<file path="src/rtl/clock_hms_param_if.sv">
// Bus for clock_hms_param: control/load inputs and time/pulse outputs.
// master : drives en, dec, mode12, load and load_h/m/s; observes the time and pulses.
// slave  : the clock core; consumes controls and drives hour/min/sec BCD, pm, pulses.
interface clock_hms_param_if;
  logic       en;
  logic       dec;
  logic       mode12;
  logic       load;
  logic [7:0] load_h;
  logic [7:0] load_m;
  logic [7:0] load_s;
  logic [7:0] hour_bcd;
  logic [7:0] min_bcd;
  logic [7:0] sec_bcd;
  logic       pm;
  logic       sec_tick;
  logic       min_carry;
  logic       hour_carry;
  logic       day_carry;
  logic       load_err;

  modport master (
    output en, dec, mode12, load, load_h, load_m, load_s,
    input  hour_bcd, min_bcd, sec_bcd, pm, sec_tick, min_carry, hour_carry, day_carry,
           load_err
  );

  modport slave (
    input  en, dec, mode12, load, load_h, load_m, load_s,
    output hour_bcd, min_bcd, sec_bcd, pm, sec_tick, min_carry, hour_carry, day_carry,
           load_err
  );
endinterface

</file>
<file path="src/rtl/clock_hms_param.sv">
// BCD HH:MM:SS time-of-day counter with built-in prescaler (one second = TICK_DIV
// enabled cycles), up/down counting, synchronous validated load and 12/24-hour display.
// Ports:
//   i_clk   : system clock, rising edge
//   i_rst_n : asynchronous active-low reset
//   io_bus  : clock_hms_param_if.slave (controls, load values, time outputs, pulses)
module clock_hms_param #(
  parameter int unsigned TICK_DIV = 100,
  parameter int unsigned DIV_W    = 7
) (
  input logic              i_clk,
  input logic              i_rst_n,
  clock_hms_param_if.slave io_bus
);

  localparam logic [DIV_W-1:0] DivLast = DIV_W'(TICK_DIV - 1);

  logic [DIV_W-1:0] r_div;
  logic [3:0]       r_s0, r_s1, r_m0, r_m1, r_h0, r_h1;
  logic             r_sec_tick, r_min_carry, r_hour_carry, r_day_carry, r_load_err;

  logic             w_tick;
  logic             w_load_ok;
  logic [3:0]       w_s0, w_s1, w_m0, w_m1, w_h0, w_h1;
  logic             w_sec_wrap, w_min_wrap, w_day_wrap;
  logic [4:0]       w_hour_bin;
  logic [4:0]       w_hour12;
  logic [7:0]       w_hour12_bcd;

  assign w_tick = io_bus.en && (r_div == DivLast);

  // Hours must be 00-23; minutes/seconds tens 0-5 and every units digit 0-9.
  assign w_load_ok =
      ((io_bus.load_h[7:4] < 4'd2 && io_bus.load_h[3:0] <= 4'd9) ||
       (io_bus.load_h[7:4] == 4'd2 && io_bus.load_h[3:0] <= 4'd3)) &&
      io_bus.load_m[7:4] <= 4'd5 && io_bus.load_m[3:0] <= 4'd9 &&
      io_bus.load_s[7:4] <= 4'd5 && io_bus.load_s[3:0] <= 4'd9;

  // Next time on a tick, with the wrap flags that become the carry pulses.
  always_comb begin
    w_s0       = r_s0;
    w_s1       = r_s1;
    w_m0       = r_m0;
    w_m1       = r_m1;
    w_h0       = r_h0;
    w_h1       = r_h1;
    w_sec_wrap = 1'b0;
    w_min_wrap = 1'b0;
    w_day_wrap = 1'b0;
    if (!io_bus.dec) begin
      if (r_s0 != 4'd9) begin
        w_s0 = r_s0 + 4'd1;
      end else begin
        w_s0 = 4'd0;
        if (r_s1 != 4'd5) begin
          w_s1 = r_s1 + 4'd1;
        end else begin
          w_s1       = 4'd0;
          w_sec_wrap = 1'b1;
        end
      end
      if (w_sec_wrap) begin
        if (r_m0 != 4'd9) begin
          w_m0 = r_m0 + 4'd1;
        end else begin
          w_m0 = 4'd0;
          if (r_m1 != 4'd5) begin
            w_m1 = r_m1 + 4'd1;
          end else begin
            w_m1       = 4'd0;
            w_min_wrap = 1'b1;
          end
        end
      end
      if (w_min_wrap) begin
        if (r_h1 == 4'd2 && r_h0 == 4'd3) begin
          w_h1       = 4'd0;
          w_h0       = 4'd0;
          w_day_wrap = 1'b1;
        end else if (r_h0 == 4'd9) begin
          w_h0 = 4'd0;
          w_h1 = r_h1 + 4'd1;
        end else begin
          w_h0 = r_h0 + 4'd1;
        end
      end
    end else begin
      if (r_s0 != 4'd0) begin
        w_s0 = r_s0 - 4'd1;
      end else begin
        w_s0 = 4'd9;
        if (r_s1 != 4'd0) begin
          w_s1 = r_s1 - 4'd1;
        end else begin
          w_s1       = 4'd5;
          w_sec_wrap = 1'b1;
        end
      end
      if (w_sec_wrap) begin
        if (r_m0 != 4'd0) begin
          w_m0 = r_m0 - 4'd1;
        end else begin
          w_m0 = 4'd9;
          if (r_m1 != 4'd0) begin
            w_m1 = r_m1 - 4'd1;
          end else begin
            w_m1       = 4'd5;
            w_min_wrap = 1'b1;
          end
        end
      end
      if (w_min_wrap) begin
        if (r_h1 == 4'd0 && r_h0 == 4'd0) begin
          w_h1       = 4'd2;
          w_h0       = 4'd3;
          w_day_wrap = 1'b1;
        end else if (r_h0 == 4'd0) begin
          w_h0 = 4'd9;
          w_h1 = r_h1 - 4'd1;
        end else begin
          w_h0 = r_h0 - 4'd1;
        end
      end
    end
  end

  always_ff @(posedge i_clk or negedge i_rst_n) begin
    if (!i_rst_n) begin
      r_div        <= '0;
      r_s0         <= 4'd0;
      r_s1         <= 4'd0;
      r_m0         <= 4'd0;
      r_m1         <= 4'd0;
      r_h0         <= 4'd0;
      r_h1         <= 4'd0;
      r_sec_tick   <= 1'b0;
      r_min_carry  <= 1'b0;
      r_hour_carry <= 1'b0;
      r_day_carry  <= 1'b0;
      r_load_err   <= 1'b0;
    end else begin
      r_sec_tick   <= 1'b0;
      r_min_carry  <= 1'b0;
      r_hour_carry <= 1'b0;
      r_day_carry  <= 1'b0;
      r_load_err   <= 1'b0;
      if (io_bus.load) begin
        // Load overrides any coincident tick; a rejected load leaves everything held.
        if (w_load_ok) begin
          r_div <= '0;
          r_h1  <= io_bus.load_h[7:4];
          r_h0  <= io_bus.load_h[3:0];
          r_m1  <= io_bus.load_m[7:4];
          r_m0  <= io_bus.load_m[3:0];
          r_s1  <= io_bus.load_s[7:4];
          r_s0  <= io_bus.load_s[3:0];
        end else begin
          r_load_err <= 1'b1;
        end
      end else if (io_bus.en) begin
        if (w_tick) begin
          r_div        <= '0;
          r_s0         <= w_s0;
          r_s1         <= w_s1;
          r_m0         <= w_m0;
          r_m1         <= w_m1;
          r_h0         <= w_h0;
          r_h1         <= w_h1;
          r_sec_tick   <= 1'b1;
          r_min_carry  <= w_sec_wrap;
          r_hour_carry <= w_min_wrap;
          r_day_carry  <= w_day_wrap;
        end else begin
          r_div <= r_div + 1'b1;
        end
      end
    end
  end

  // 12-hour view: 0 -> 12, 13..23 -> minus 12, otherwise unchanged.
  always_comb begin
    w_hour_bin = 5'(r_h1) * 5'd10 + 5'(r_h0);
    if (w_hour_bin == 5'd0) begin
      w_hour12 = 5'd12;
    end else if (w_hour_bin > 5'd12) begin
      w_hour12 = w_hour_bin - 5'd12;
    end else begin
      w_hour12 = w_hour_bin;
    end
    if (w_hour12 >= 5'd10) begin
      w_hour12_bcd = {4'd1, 4'(w_hour12 - 5'd10)};
    end else begin
      w_hour12_bcd = {4'd0, w_hour12[3:0]};
    end
  end

  assign io_bus.hour_bcd   = io_bus.mode12 ? w_hour12_bcd : {r_h1, r_h0};
  assign io_bus.min_bcd    = {r_m1, r_m0};
  assign io_bus.sec_bcd    = {r_s1, r_s0};
  assign io_bus.pm         = (w_hour_bin >= 5'd12);
  assign io_bus.sec_tick   = r_sec_tick;
  assign io_bus.min_carry  = r_min_carry;
  assign io_bus.hour_carry = r_hour_carry;
  assign io_bus.day_carry  = r_day_carry;
  assign io_bus.load_err   = r_load_err;

endmodule

</file>
<file path="src/flat_wrapper.sv">
// flat-port wrapper written by rule: the top's interface ports become plain ports
module clock_hms_param_flat 
#(
  parameter int unsigned TICK_DIV = 100,
  parameter int unsigned DIV_W    = 7
)
  (i_clk, i_rst_n, io_bus_en, io_bus_dec, io_bus_mode12, io_bus_load, io_bus_load_h, io_bus_load_m, io_bus_load_s, io_bus_hour_bcd, io_bus_min_bcd, io_bus_sec_bcd, io_bus_pm, io_bus_sec_tick, io_bus_min_carry, io_bus_hour_carry, io_bus_day_carry, io_bus_load_err);
  clock_hms_param_if io_bus_i ();
  input logic i_clk;
  input logic i_rst_n;
  input wire logic [$bits(io_bus_i.en)-1:0] io_bus_en;
  input wire logic [$bits(io_bus_i.dec)-1:0] io_bus_dec;
  input wire logic [$bits(io_bus_i.mode12)-1:0] io_bus_mode12;
  input wire logic [$bits(io_bus_i.load)-1:0] io_bus_load;
  input wire logic [$bits(io_bus_i.load_h)-1:0] io_bus_load_h;
  input wire logic [$bits(io_bus_i.load_m)-1:0] io_bus_load_m;
  input wire logic [$bits(io_bus_i.load_s)-1:0] io_bus_load_s;
  output wire logic [$bits(io_bus_i.hour_bcd)-1:0] io_bus_hour_bcd;
  output wire logic [$bits(io_bus_i.min_bcd)-1:0] io_bus_min_bcd;
  output wire logic [$bits(io_bus_i.sec_bcd)-1:0] io_bus_sec_bcd;
  output wire logic [$bits(io_bus_i.pm)-1:0] io_bus_pm;
  output wire logic [$bits(io_bus_i.sec_tick)-1:0] io_bus_sec_tick;
  output wire logic [$bits(io_bus_i.min_carry)-1:0] io_bus_min_carry;
  output wire logic [$bits(io_bus_i.hour_carry)-1:0] io_bus_hour_carry;
  output wire logic [$bits(io_bus_i.day_carry)-1:0] io_bus_day_carry;
  output wire logic [$bits(io_bus_i.load_err)-1:0] io_bus_load_err;
  assign io_bus_i.en = io_bus_en;
  assign io_bus_i.dec = io_bus_dec;
  assign io_bus_i.mode12 = io_bus_mode12;
  assign io_bus_i.load = io_bus_load;
  assign io_bus_i.load_h = io_bus_load_h;
  assign io_bus_i.load_m = io_bus_load_m;
  assign io_bus_i.load_s = io_bus_load_s;
  assign io_bus_hour_bcd = io_bus_i.hour_bcd;
  assign io_bus_min_bcd = io_bus_i.min_bcd;
  assign io_bus_sec_bcd = io_bus_i.sec_bcd;
  assign io_bus_pm = io_bus_i.pm;
  assign io_bus_sec_tick = io_bus_i.sec_tick;
  assign io_bus_min_carry = io_bus_i.min_carry;
  assign io_bus_hour_carry = io_bus_i.hour_carry;
  assign io_bus_day_carry = io_bus_i.day_carry;
  assign io_bus_load_err = io_bus_i.load_err;
  clock_hms_param #(.TICK_DIV(TICK_DIV), .DIV_W(DIV_W)) u_core (.i_clk(i_clk), .i_rst_n(i_rst_n), .io_bus(io_bus_i));
endmodule
</file>
<file path="config.mk">
export PLATFORM = ihp-sg13g2
export DESIGN_NAME = clock_hms_param_flat
export DESIGN_NICKNAME = d
export VERILOG_FILES = /design/src/rtl/clock_hms_param_if.sv /design/src/rtl/clock_hms_param.sv /design/src/flat_wrapper.sv
export SDC_FILE = /design/constraint.sdc
export NUM_CORES = 1
export LEC_CHECK = 0
export ABC_AREA = 1
export BUFFER_PORTS_ARGS = -buffer_cell sg13g2_buf_2
export CORE_MARGIN = 22
export CORE_UTILIZATION = 52
export DETAILED_ROUTE_END_ITERATION = 16
export GPL_TIMING_DRIVEN = 0
export PLACE_DENSITY = 0.91
export SLEW_MARGIN = 25
export SYNTH_ARGS = -nofsm -noshare
export SYNTH_HDL_FRONTEND = slang
export SYNTH_SLANG_ARGS = --single-unit
</file>
<file path="constraint.sdc">
create_clock -name i_clk -period 1.31 [get_ports i_clk]
set_input_delay 0.131 -clock i_clk [delete_from_list [all_inputs] [get_ports i_clk]]
set_output_delay 0.131 -clock i_clk [all_outputs]
set_load 0.03 [all_outputs]
</file>
# Word level (Yosys, flattened, before mapping)
# Index checks and enable logic that the tools add are counted.
word_totals:
  ff_bits: 36
  latch_bits: 0
  mem_bits_rw: 0
  rom_bits: 0
  in_bits: 30
  elab_cells: 186
  mem_count: 0
classes:
  addsub: 16
  multipliers: 1
  div: 0
  n_lt_le_gt_ge: 10
  n_eq_ne: 17
  n_shift: 0
  n_mux: 101
  bitwise_logic: 0
  n_reduce_logical: 29
ops:
  columns: ["cell", "n"]
  rows:
  - ["2-to-1 mux 4 bit", 58]
  - ["2-to-1 mux 1 bit", 35]
  - ["2-to-1 mux 7 bit", 4]
  - ["adder 4 x 1 -> 4 bit, second input constant", 6]
  - ["subtractor 4 x 1 -> 4 bit, second input constant", 6]
  - ["nonzero test 4 bit", 5]
  - ["2-to-1 mux 5 bit", 3]
  - ["AND reduction 5 bit", 3]
  - ["AND reduction 7 bit", 2]
  - ["== test 4 x 2 -> 1 bit, second input constant", 3]
  - ["<= comparator 4 bit, second input constant", 3]
  - ["!= test 3 bit, second input constant", 4]
  - [">= comparator 5 x 4 -> 1 bit, second input constant", 2]
  - ["logical AND 1 bit", 9]
  - ["<= comparator 4 x 3 -> 1 bit, second input constant", 2]
  - ["zero test 4 bit", 2]
  - ["2-to-1 mux 8 bit", 1]
  - ["!= test 4 x 3 -> 1 bit, second input constant", 2]
  - ["!= test 4 bit, second input constant", 2]
  - ["adder 7 x 1 -> 7 bit, second input constant", 1]
  - ["== test 7 bit, second input constant", 1]
  - ["!= test 3 x 1 -> 1 bit, second input constant", 2]
  - ["nonzero test 3 bit", 2]
  - ["adder 5 x 4 -> 5 bit", 1]
  - ["other kinds (14)", 15]

# Depth between registers and ports, before layout
# Gate-level depths: netlist of run 1.
logic_depth:
  depth_word: 11
  ltp_mapped: 17
  mapped_depth_nobuf: 16

# Worst setup path before layout of run 1
# No wires, ideal clock.
synth_timing:
  path_kind: "register to output"
  startpoint: "reg u_core.r_h1[0]"
  endpoint: "out io_bus_hour_bcd[2]"
  arrival_ns: 1.343
  t_required_ns: 1.179
  setup_slack_ns: -0.164
  stages_incl_launch_ff: 14
  path_buffers: 1
  cell_sequence: "dfrbpq_1 > buf_8 > nand2_2 > o21ai_1 > a21oi_2 > xnor2_1 > nand2_1 > nand2_1 > nand3_1 > nand2_2 > nand2_2 > nand2_2 > nand2_1 > a21oi_1"
synth_between:
  elab_chain_cells: 8
synth_lines:
  columns: ["item", "line", "source"]
  rows:
  - ["from (decl)", "clock_hms_param.sv:19", "logic [3:0] r_s0, r_s1, r_m0, r_m1, r_h0, r_h1;"]
  - ["from (signal assigned)", "clock_hms_param.sv:151", "r_h1 <= io_bus.load_h[7:4];"]
  - ["from (signal assigned)", "clock_hms_param.sv:168", "r_h1 <= w_h1;"]
  - ["multiplier 4 x 3 -> 4 bit (*)", "clock_hms_param.sv:182", "w_hour_bin = 5'(r_h1) * 5'd10 + 5'(r_h0);"]
  - ["adder 5 x 4 -> 5 bit (*)", "clock_hms_param.sv:182", null]
  - ["subtractor 5 x 4 -> 5 bit or greater-than comparator 5 x 4 -> 1 bit (tied branches)", "clock_hms_param.sv:186, clock_hms_param.sv:185", null]
  - ["2-to-1 mux 5 bit", "clock_hms_param.sv:185", "end else if (w_hour_bin > 5'd12) begin"]
  - ["2-to-1 mux 5 bit (*)", "clock_hms_param.sv:183", "if (w_hour_bin == 5'd0) begin"]
  - ["subtractor 4 bit or >= comparator 5 x 4 -> 1 bit (tied branches)", "clock_hms_param.sv:191, clock_hms_param.sv:190", null]
  - ["2-to-1 mux 5 bit (*)", "clock_hms_param.sv:190", "if (w_hour12 >= 5'd10) begin"]
  - ["2-to-1 mux 8 bit (*)", "clock_hms_param.sv:197", "assign io_bus.hour_bcd = io_bus.mode12 ? w_hour12_bcd : {r_h1, r_h0};"]
  - ["to (decl)", "flat_wrapper.sv:18", "output wire logic [$bits(io_bus_i.hour_bcd)-1:0] io_bus_hour_bcd;"]
# Mark *: on every way between the ends. The rest lies on a longest branch, timed or not.

# Worst setup path in the final report of run 1
layout_timing:
  startpoint: "reg u_core.r_h1[0]"
  endpoint: "out io_bus_hour_bcd[1]"
# The elaborated chain is that of the path after synthesis.

==> results.cfg, run 1 <==
[run_status]
status = complete, but fails checks
violations = negative setup slack

[die]
core-area_um2 = 9720
dieArea_um2 = 20600
rows = 26
start_util_pct = 52.8
fp.dieW_um = 143
pin_count = 60
die_h_um = 143
taps = 0

[timing]
slew_headroom_pct = 90.3
report.final.hold_viol_count = 0
worst_pin_slew_ns = 0.243
finClkSkew_ns = 0.00632
hold_ws_ns = 0.126
setup_ws_ns = -0.615
period_share_pct = 147
fmax_ghz = 0.519
min_period_ns = 1.93
drv_fanout = 0
rsz0062_at_grt = yes
setup_violations = 27
maxSlewViolCount = 0

[layout]
antenna_cells = 0
final_cell_mix = buf_1, nand2_1, buf_2
fillers = 446
drive_gt1_share_pct = 29.1
multiInputGateArea_um2 = 3060
nets = 598
area.growth.synth_to_final_pct = 32.2
ff_latch_area_um2 = 1790
layout.cells.most_common = buf_1
final_area_um2 = 6780

[power_and_ir_drop]
total_power_mw = 3.15
power_frac_clock_pct = 18.0
power_leakage_nw = 234
power_switching_mw = 0.911
p_sw_share_pct = 28.9
powerDensity_nw_per_um2 = 465
cell_internal_pwr_mw = 2.24
vdd_ir_drop_max_mv = 7.74
seq_power_share_pct = 53.4
p_comb_share_pct = 28.7

[drt]
drt_iter0_markers = 420
ant_nets = 0
vias_per_cell = 6.36
wl_um = 14500
firstDrtPassIters = 4
vias = 3646
wl_per_cell_um = 25.3
drc = 0

[setup_path]
critPathMaxFanout = 5
cp_data_required_time_ns = 1.18
crit_type = reg -> out
cp-start-kind = flop
critPathBufInv = 6
cp_cell_sequence = buf_8 -> nor2_2 -> inv_2 -> nand3_1 -> inv_2 -> a21oi_2 -> xnor2_1 -> buf_1 -> buf_1 -> nand3_1 -> nor2b_2 -> nand2_2 -> nand2_2 -> nand2_2 -> nand2_2 -> nand2_2 -> nand2_2 -> buf_8
cp_top_family = simple AND/OR/NAND/NOR gates
critPathMaxStageDelay_ns = 0.20
crit_path_frequent_cell = nand2_2
critPathSlowestCell = dfrbpq_2
cp_data_arrival_time_ns = 1.79
endpoint_kind = output port

[global_routing]
grtUsagemetal4_pct = 1.43
grt_first_pass_wirelength_um = 21400
metal2_usage_pct = 26.1
grt_pass1_vias = 3290
grt_start_max_net_pins = 9
grt-busiest-layer = Metal2
gr-total-overflow = 0
track_usage_pct = 9.51
grt_use_metal3_pct = 12.5
antenna_found_initial = 0

[logic_synthesis]
postSynthRegisterBits = 36
syn_area_per_cell_um2 = 12.0
synth-seq-area-share_pct = 34.4
yosys_warnings = 1
synth_area_um2 = 5130
synth.net_count = 458
ys_types = 28
synthCells = 428

[clock_tree]
clock_sinks = 36
cts_max_path_buffers = 2
clk_latency_ns = 0.23
tritoncts = built
cts_buffers = 9
cts.clk_slew.worst_paths_ns = 0.04
htree_levels = 3
root_buffer = buf_4
hold_buffers = 0

[place]
placed_area_um2 = 5810
portBuffers = 56
place_congestion = 0.510
dpl.hpwl_um = 9780

[job]
cap_viol_max_count = 0

[hold_path]
hp-class = in -> reg
per-layer routing:
layer   up-vias  part of all wire (%)  routed length, µm
Metal5        -                  0.25                 36
Metal4        6                    13               1860
Metal3      303                    37               5430
Metal1     1716                     -                  -
Metal2     1621                    50               7190
what timing repair did:
action | in CTS | in global routing
hold endpoints to repair | 0 | 0
endpoints found under the setup margin | 28 | 36
gates resized for setup | 49 | 37
pin swaps | 14 | 26
setup buffers | 44 | 29
cell families after synthesis:
| family | count (synthesis) | synth area share, % |
|---|---|---|
| buffers and inverters | 76 | 9.97 |
| xor gates and xnor gates | 17 | 4.81 |
| muxes | 2 | 0.707 |
| and+or+nand+nor | 207 | 33.0 |
| DFF | 36 | 34.4 |
| AOI/OAI and AO/OA | 90 | 17.2 |
state kept, by name, summed over array words and instances, names as in the netlist:
signal	flops
u_core.io_bus.day_carry	1
u_core.io_bus.hour_carry	1
u_core.io_bus.load_err	1
u_core.io_bus.min_carry	1
u_core.io_bus.sec_tick	1
u_core.r_div	7
u_core.r_h0	4
u_core.r_h1	4
u_core.r_m0	4
u_core.r_m1	4
u_core.r_s0	4
u_core.r_s1	4
final timing paths:
path	startpoint	end	slack, ns	cells past startpoint
worst max register to register	u_core.r_s0[0]	u_core.r_h0[0]	-0.17	11
min in group asynchronous	i_rst_n	u_core.r_div[6]	0.23	2
worst min-delay path	io_bus_load_s[1]	u_core.r_s0[1]	0.13	3
worst min register to register	u_core.r_div[0]	u_core.r_div[0]	0.32	2
max in group asynchronous	i_rst_n	u_core.io_bus.day_carry	0.76	3
worst max-delay path	u_core.r_h1[0]	io_bus_hour_bcd[1]	-0.62	18
Yosys cell counts:
cell type	number	area share, %
a22oi_1	5	1.1
and2_1	2	0.35
mux2_1	2	0.71
inv_1	62	6.6
nor2_1	56	7.9
nor2_2	2	0.42
nand4_1	5	1.1
nand2_2	9	1.9
a21oi_2	2	0.57
a21oi_1	27	4.8
nand2b_1	4	0.71
buf_2	1	0.18
nor2b_1	5	0.88
inv_2	2	0.28
nand2_1	80	11
buf_8	3	1.4
nor4_2	2	0.85
xor2_1	1	0.28
nand3_1	28	4.9
buf_4	3	0.85
a221oi_1	7	2.0
nor4_1	4	0.85
xnor2_1	16	4.5
a21o_1	2	0.49
o21ai_1	47	8.3
nor3_1	10	1.8
dfrbpq_1	36	34
buf_1	5	0.71
area by class of cell:
type / count / area share, %
clock inverter: 4 / 0.321
sequential: 36 / 26.4
timing repair buffer: 131 / 18.6
multi-input combinational: 316 / 45.2
inverter: 64 / 5.43
clock buffer: 12 / 2.25
buffer: 10 / 1.87
through the flow:
step / utilization (%) / TNS, ns / setup WS [ns] / std cells
finish: 69.8 / -4.74 / -0.615 / 573
floorplan: - / -0.389 / -0.122 / 428
global placement: 58.4 / -5.54 / -0.291 / 484
global route: 69.8 / -7.34 / -0.798 / 573
detailed placement: 59.8 / -10.24 / -0.528 / 502
CTS: 66.7 / -2.53 / -0.504 / 560
power groups by stage:
stage	Clock [mW]	Sequential, mW	Combinational [mW]
floorplan	0	1.72	0.469
global placement	0	1.68	0.695
finish	0.567	1.68	0.904
detailed placement	0	1.69	0.733
CTS	0.573	1.67	0.833
global route	0.619	1.69	0.983
tightest hold or removal path, stage by stage:
cell     delay [ns]
buf_2          0.06
a21oi_1        0.08
a21oi_1        0.06
No activity file was read; power rests on OpenSTA's default activity.
==> run 2, diff against run 1 <==
CORE_MARGIN = 20   (was 22)
CORE_UTILIZATION = 57   (was 52)
PLACE_DENSITY = 0.94   (was 0.91)
clock period = 1.78 ns   (was 1.31 ns; I/O delays follow)
==> results.cfg, run 2 (synthesis results as in run 1) <==
[drt]
wl_per_cell_um = 22.9
vias_per_cell = 6.22
wl_um = 12000
firstDrtPassIters = 4
vias = 3245
ant_nets = 0
drc = 0
drt_iter0_markers = 355

[setup_path]
endpoint_kind = output port
critPathSlowestCell = dfrbpq_2
crit_type = reg -> out
rr_worst_depth = 11
critPathMaxStageDelay_ns = 0.19
critPathBufInv = 3
cp_cell_sequence = buf_8 -> buf_1 -> xnor2_1 -> nand2_2 -> a21oi_2 -> xnor2_1 -> nand2_1 -> nand2_2 -> nand3_1 -> nand2_2 -> nand2_2 -> nand2_2 -> nand2_1 -> a21oi_1 -> buf_2
cp_data_required_time_ns = 1.60
cp_data_arrival_time_ns = 1.73
worst-path-stages = 15
cp_top_family = simple AND/OR/NAND/NOR gates
crit_path_frequent_cell = nand2_2
critPathMaxFanout = 6
cp-start-kind = flop

[timing]
period_share_pct = 107
rsz0062_at_grt = yes
worst_pin_slew_ns = 0.329
finClkSkew_ns = 0.00639
min_period_ns = 1.91
drv_fanout = 0
slew_headroom_pct = 86.9
fmax_ghz = 0.524
setup_violations = 4
setup_ws_ns = -0.129
hold_ws_ns = 0.178
maxSlewViolCount = 0
report.final.hold_viol_count = 0

[die]
die_h_um = 135
start_util_pct = 59.8
core-area_um2 = 8580
rows = 24
pin_count = 60
dieArea_um2 = 18200
fp.dieW_um = 135
taps = 0

[layout]
final_cell_mix = nand2_1, inv_1, buf_2
antenna_cells = 0
nets = 550
top_register = u_core.r_div
drive_gt1_share_pct = 19.5
fillers = 420
area.growth.synth_to_final_pct = 17.5
largest_reg_flops = 7
layout.cells.most_common = nand2_1
final_util_pct = 70.3
final_area_um2 = 6030

[clock_tree]
cts_max_path_buffers = 2
hold_buffers = 0
clock_sinks = 36
cts.clk_slew.worst_paths_ns = 0.04
tritoncts = built
htree_levels = 3
clk_latency_ns = 0.22
cts_buffers = 9
root_buffer = buf_4

[place]
place_congestion = 0.553
portBuffers = 56
place_ws_ns = -0.0768
placed_area_um2 = 5770
dpl.hpwl_um = 9620

[global_routing]
grt_first_pass_wirelength_um = 18700
track_usage_pct = 9.16
grt_start_max_net_pins = 9
gr-total-overflow = 0
antenna_found_initial = 0
grt_pass1_vias = 2999

[hold_path]
hp-class = in -> reg
hold_path_depth = 3

[run_status]
violations = negative setup slack
status = complete, but fails checks

[power_and_ir_drop]
power_leakage_nw = 194
powerDensity_nw_per_um2 = 359
vdd_ir_drop_max_mv = 2.79
total_power_mw = 2.17

[job]
cap_viol_max_count = 0
[run 2: cell types whose count changed in the layout (fill, tap and decap cells not counted), moves of 9 or more]
cell / before / now
dfrbpq_2: 14 / 4
nand2_1: 62 / 78
dfrbpq_1: 22 / 32
nand2_2: 27 / 11
inv_1: 57 / 66
nor2_2: 15 / 4
inv_2: 11 / 2
buf_1: 71 / 29
nor2_1: 43 / 54
[run 2: repair_timing]
action,in CTS,in global routing
setup endpoints to repair,4,10
hold endpoints to repair,0,0
setup buffers,5,3
pin swaps,4,6
gates resized for setup,12,5
[run 2: power breakdown]
part	switching [mW]	internal, mW
sequential	0.0520	1.18
clock	0.183	0.192
combinational	0.352	0.211
[run 2: layout make-up]
type                       count  area (µm²)  share of cell area [%]
multi-input combinational    316        2900                    48.1
buffer                        11         136                    2.26
clock buffer                   9         131                    2.17
sequential                    36        1770                    29.4
clock inverter                 4        21.8                   0.361
timing repair buffer          82         720                    11.9
inverter                      64         352                    5.84
[run 2: worst reg2reg max path, stage by stage (launching register included)]
cell and delay, ns:
dfrbpq_1 0.24, nor2_2 0.10, nand2_1 0.10, nor2_1 0.11
nand3_1 0.16, nand2b_1 0.13, a21oi_2 0.09, nand2b_1 0.12
buf_8 0.10, buf_2 0.12, nand2_2 0.14, mux2_1 0.16
[run 2: final timing paths]
check                                 startpoint                 end  slack (ns)
worst max register to register    u_core.r_s0[1]      u_core.r_m1[0]        0.09
worst min-delay path            io_bus_load_s[6]      u_core.r_s1[2]        0.18
worst max-delay path              u_core.r_h1[0]  io_bus_hour_bcd[2]       -0.13
min in group asynchronous                i_rst_n      u_core.r_h0[2]        0.50
worst min register to register   u_core.r_div[5]     u_core.r_div[5]        0.30
max in group asynchronous                i_rst_n      u_core.r_m1[2]        1.20
[run 2: metal layers]
layer	routed length [µm]	track usage (%)	up-vias
Metal1	-	-	1617
Metal2	5950	24.9	1401
Metal3	4900	13.1	223
Metal4	1110	0.211	4
Metal5	9	0	-
[run 2: per-stage QoR]
step,instances,setup TNS [ns]
after global placement,484,0
after floorplan,428,0
final,522,-0.392
after CTS,519,-0.111
after global routing,522,-0.868
after detailed placement,502,-0.489
==> run 3, diff against run 2 <==
GPL_TIMING_DRIVEN = 1   (was 0)
==> results.cfg, run 3 (synthesis results as in run 1) <==
[place]
portBuffers = 59
place_ws_ns = 0.0760
placed_area_um2 = 5670
dpl.hpwl_um = 9190
place_congestion = 0.553

[hold_path]
hp-class = in -> reg
hold_path_depth = 2
worst_hold_path.endpoint = u_core.io_bus.sec_tick
hold_start = io_bus_load

[setup_path]
cp_data_arrival_time_ns = 1.74
endpoint_kind = output port
rr_worst_depth = 11
r2r_start = u_core.r_s0[1]
critPathMaxFanout = 6
r2r_end = u_core.r_h1[3]
cp_data_required_time_ns = 1.60
crit_type = reg -> out
ff2ff_setup_slack_ns = 0.22
critPathLaunch = u_core.r_h1[0]
cp-start-kind = flop

[timing]
min_period_ns = 1.92
drv_fanout = 0
rsz0062_at_grt = yes
setup_tns_ns = -0.483
setup_ws_ns = -0.140
fmax_ghz = 0.521
setup_violations = 4
maxSlewViolCount = 0
hold_ws_ns = 0.161
slew_headroom_pct = 90.6
report.final.hold_viol_count = 0
worst_pin_slew_ns = 0.235
finClkSkew_ns = 0.0108
period_share_pct = 108

[power_and_ir_drop]
p_comb_share_pct = 27.2
power_leakage_nw = 190
p_sw_share_pct = 27.8
cell_internal_pwr_mw = 1.60
total_power_mw = 2.22
powerDensity_nw_per_um2 = 366
vdd_ir_drop_max_mv = 3.17
power_frac_clock_pct = 17.5
power_switching_mw = 0.617
seq_power_share_pct = 55.3

[drt]
drt_iter0_markers = 246
firstDrtPassIters = 4
metal3_length_um = 4890
ant_nets = 0
drc = 0
vias = 3228
metal2_length_um = 6130
wl_per_cell_um = 22.4
wl_metal4_um = 772
vias_per_cell = 6.13
wl_um = 11800

[die]
dieArea_um2 = 18200
start_util_pct = 59.8
rows = 24
core-area_um2 = 8580
fp.dieW_um = 135
pin_count = 60
die_h_um = 135
taps = 0

[global_routing]
grt_pass1_vias = 2991
antenna_found_initial = 0
track_usage_pct = 9.03
gr-total-overflow = 0
grt_start_max_net_pins = 9
grt_first_pass_wirelength_um = 18600

[run_status]
status = complete, but fails checks
violations = negative setup slack

[layout]
final_cell_mix = nand2_1, inv_1, buf_2
area.growth.synth_to_final_pct = 18.0
final_area_um2 = 6050
antenna_cells = 0
top_register = u_core.r_div
nets = 555
largest_reg_flops = 7
layout.cells.most_common = nand2_1
drive_gt1_share_pct = 20.3

[clock_tree]
clock_sinks = 36
hold_buffers = 0
htree_levels = 3
cts_buffers = 9
tritoncts = built
clk_latency_ns = 0.23
cts_max_path_buffers = 2
root_buffer = buf_4
cts.clk_slew.worst_paths_ns = 0.05

[job]
cap_viol_max_count = 0
run 3: cell types whose count changed in the layout (fill, tap and decap cells not counted), sizes merged:
cell / before / now
buf: 102 / 107
run 3: per-stage QoR:
stage / util [%] / instances
after floorplan: - / 428
after global placement: 66.1 / 497
after detailed placement: 66.1 / 497
after CTS: 69.1 / 518
after global routing: 70.6 / 527
final: 70.6 / 527
run 3: critical path, cell delays in order (launching register included):
cell and delay [ns]:
dfrbpq_2 0.22, buf_2 0.09, nand2_2 0.04, nand3_1 0.15
inv_2 0.05, a21oi_2 0.03, xnor2_1 0.15, buf_1 0.10
nand3_1 0.05, nand3_1 0.18, nand2_2 0.09, nand2_2 0.07
nand2_2 0.05, nand2_2 0.05, nand2_2 0.04, nand2_2 0.05
buf_8 0.09
run 3: worst max path at each step:
stage	to	slack, ns	cells after the start
2_1_floorplan	io_bus_hour_bcd[2]	0.26	13
3_3_place_gp	io_bus_hour_bcd[1]	0.20	14
3_5_place_dp	io_bus_hour_bcd[2]	0.08	13
4_1_cts	io_bus_hour_bcd[2]	-0.01	13
5_1_grt	io_bus_hour_bcd[1]	-0.25	16
6_report	io_bus_hour_bcd[1]	-0.14	16
run 3: area by class of cell:
type                    count  area (µm²)
clock inverters             4        21.8
repair buffers             98         860
fillers                   433        2520
clock buffers               9         131
multi-input cells         316        2920
inverters                  64         352
flip-flops and latches     36        1770
run 3: what timing repair did:
action | in CTS | in global routing
setup endpoints to repair | 4 | 5
endpoints found under the hold margin | 0 | 0
setup buffers | 8 | 9
pin swaps | 4 | 9
cloned | 0 | 0
gates resized for setup | 11 | 11
run 3: metal layers:
metal   part of all wire, %  global-route usage (%)
Metal3                   41                    13.2
Metal2                   52                    23.8
Metal5                0.076                       0
Metal4                  6.5                   0.501
run 3: power groups by stage:
stage | sequential [mW] | clock (mW) | combinational [mW]
finish | 1.23 | 0.389 | 0.603
floorplan | 1.26 | 0 | 0.339
global route | 1.23 | 0.421 | 0.657
detailed placement | 1.24 | 0 | 0.518
CTS | 1.23 | 0.391 | 0.557
global placement | 1.24 | 0 | 0.499
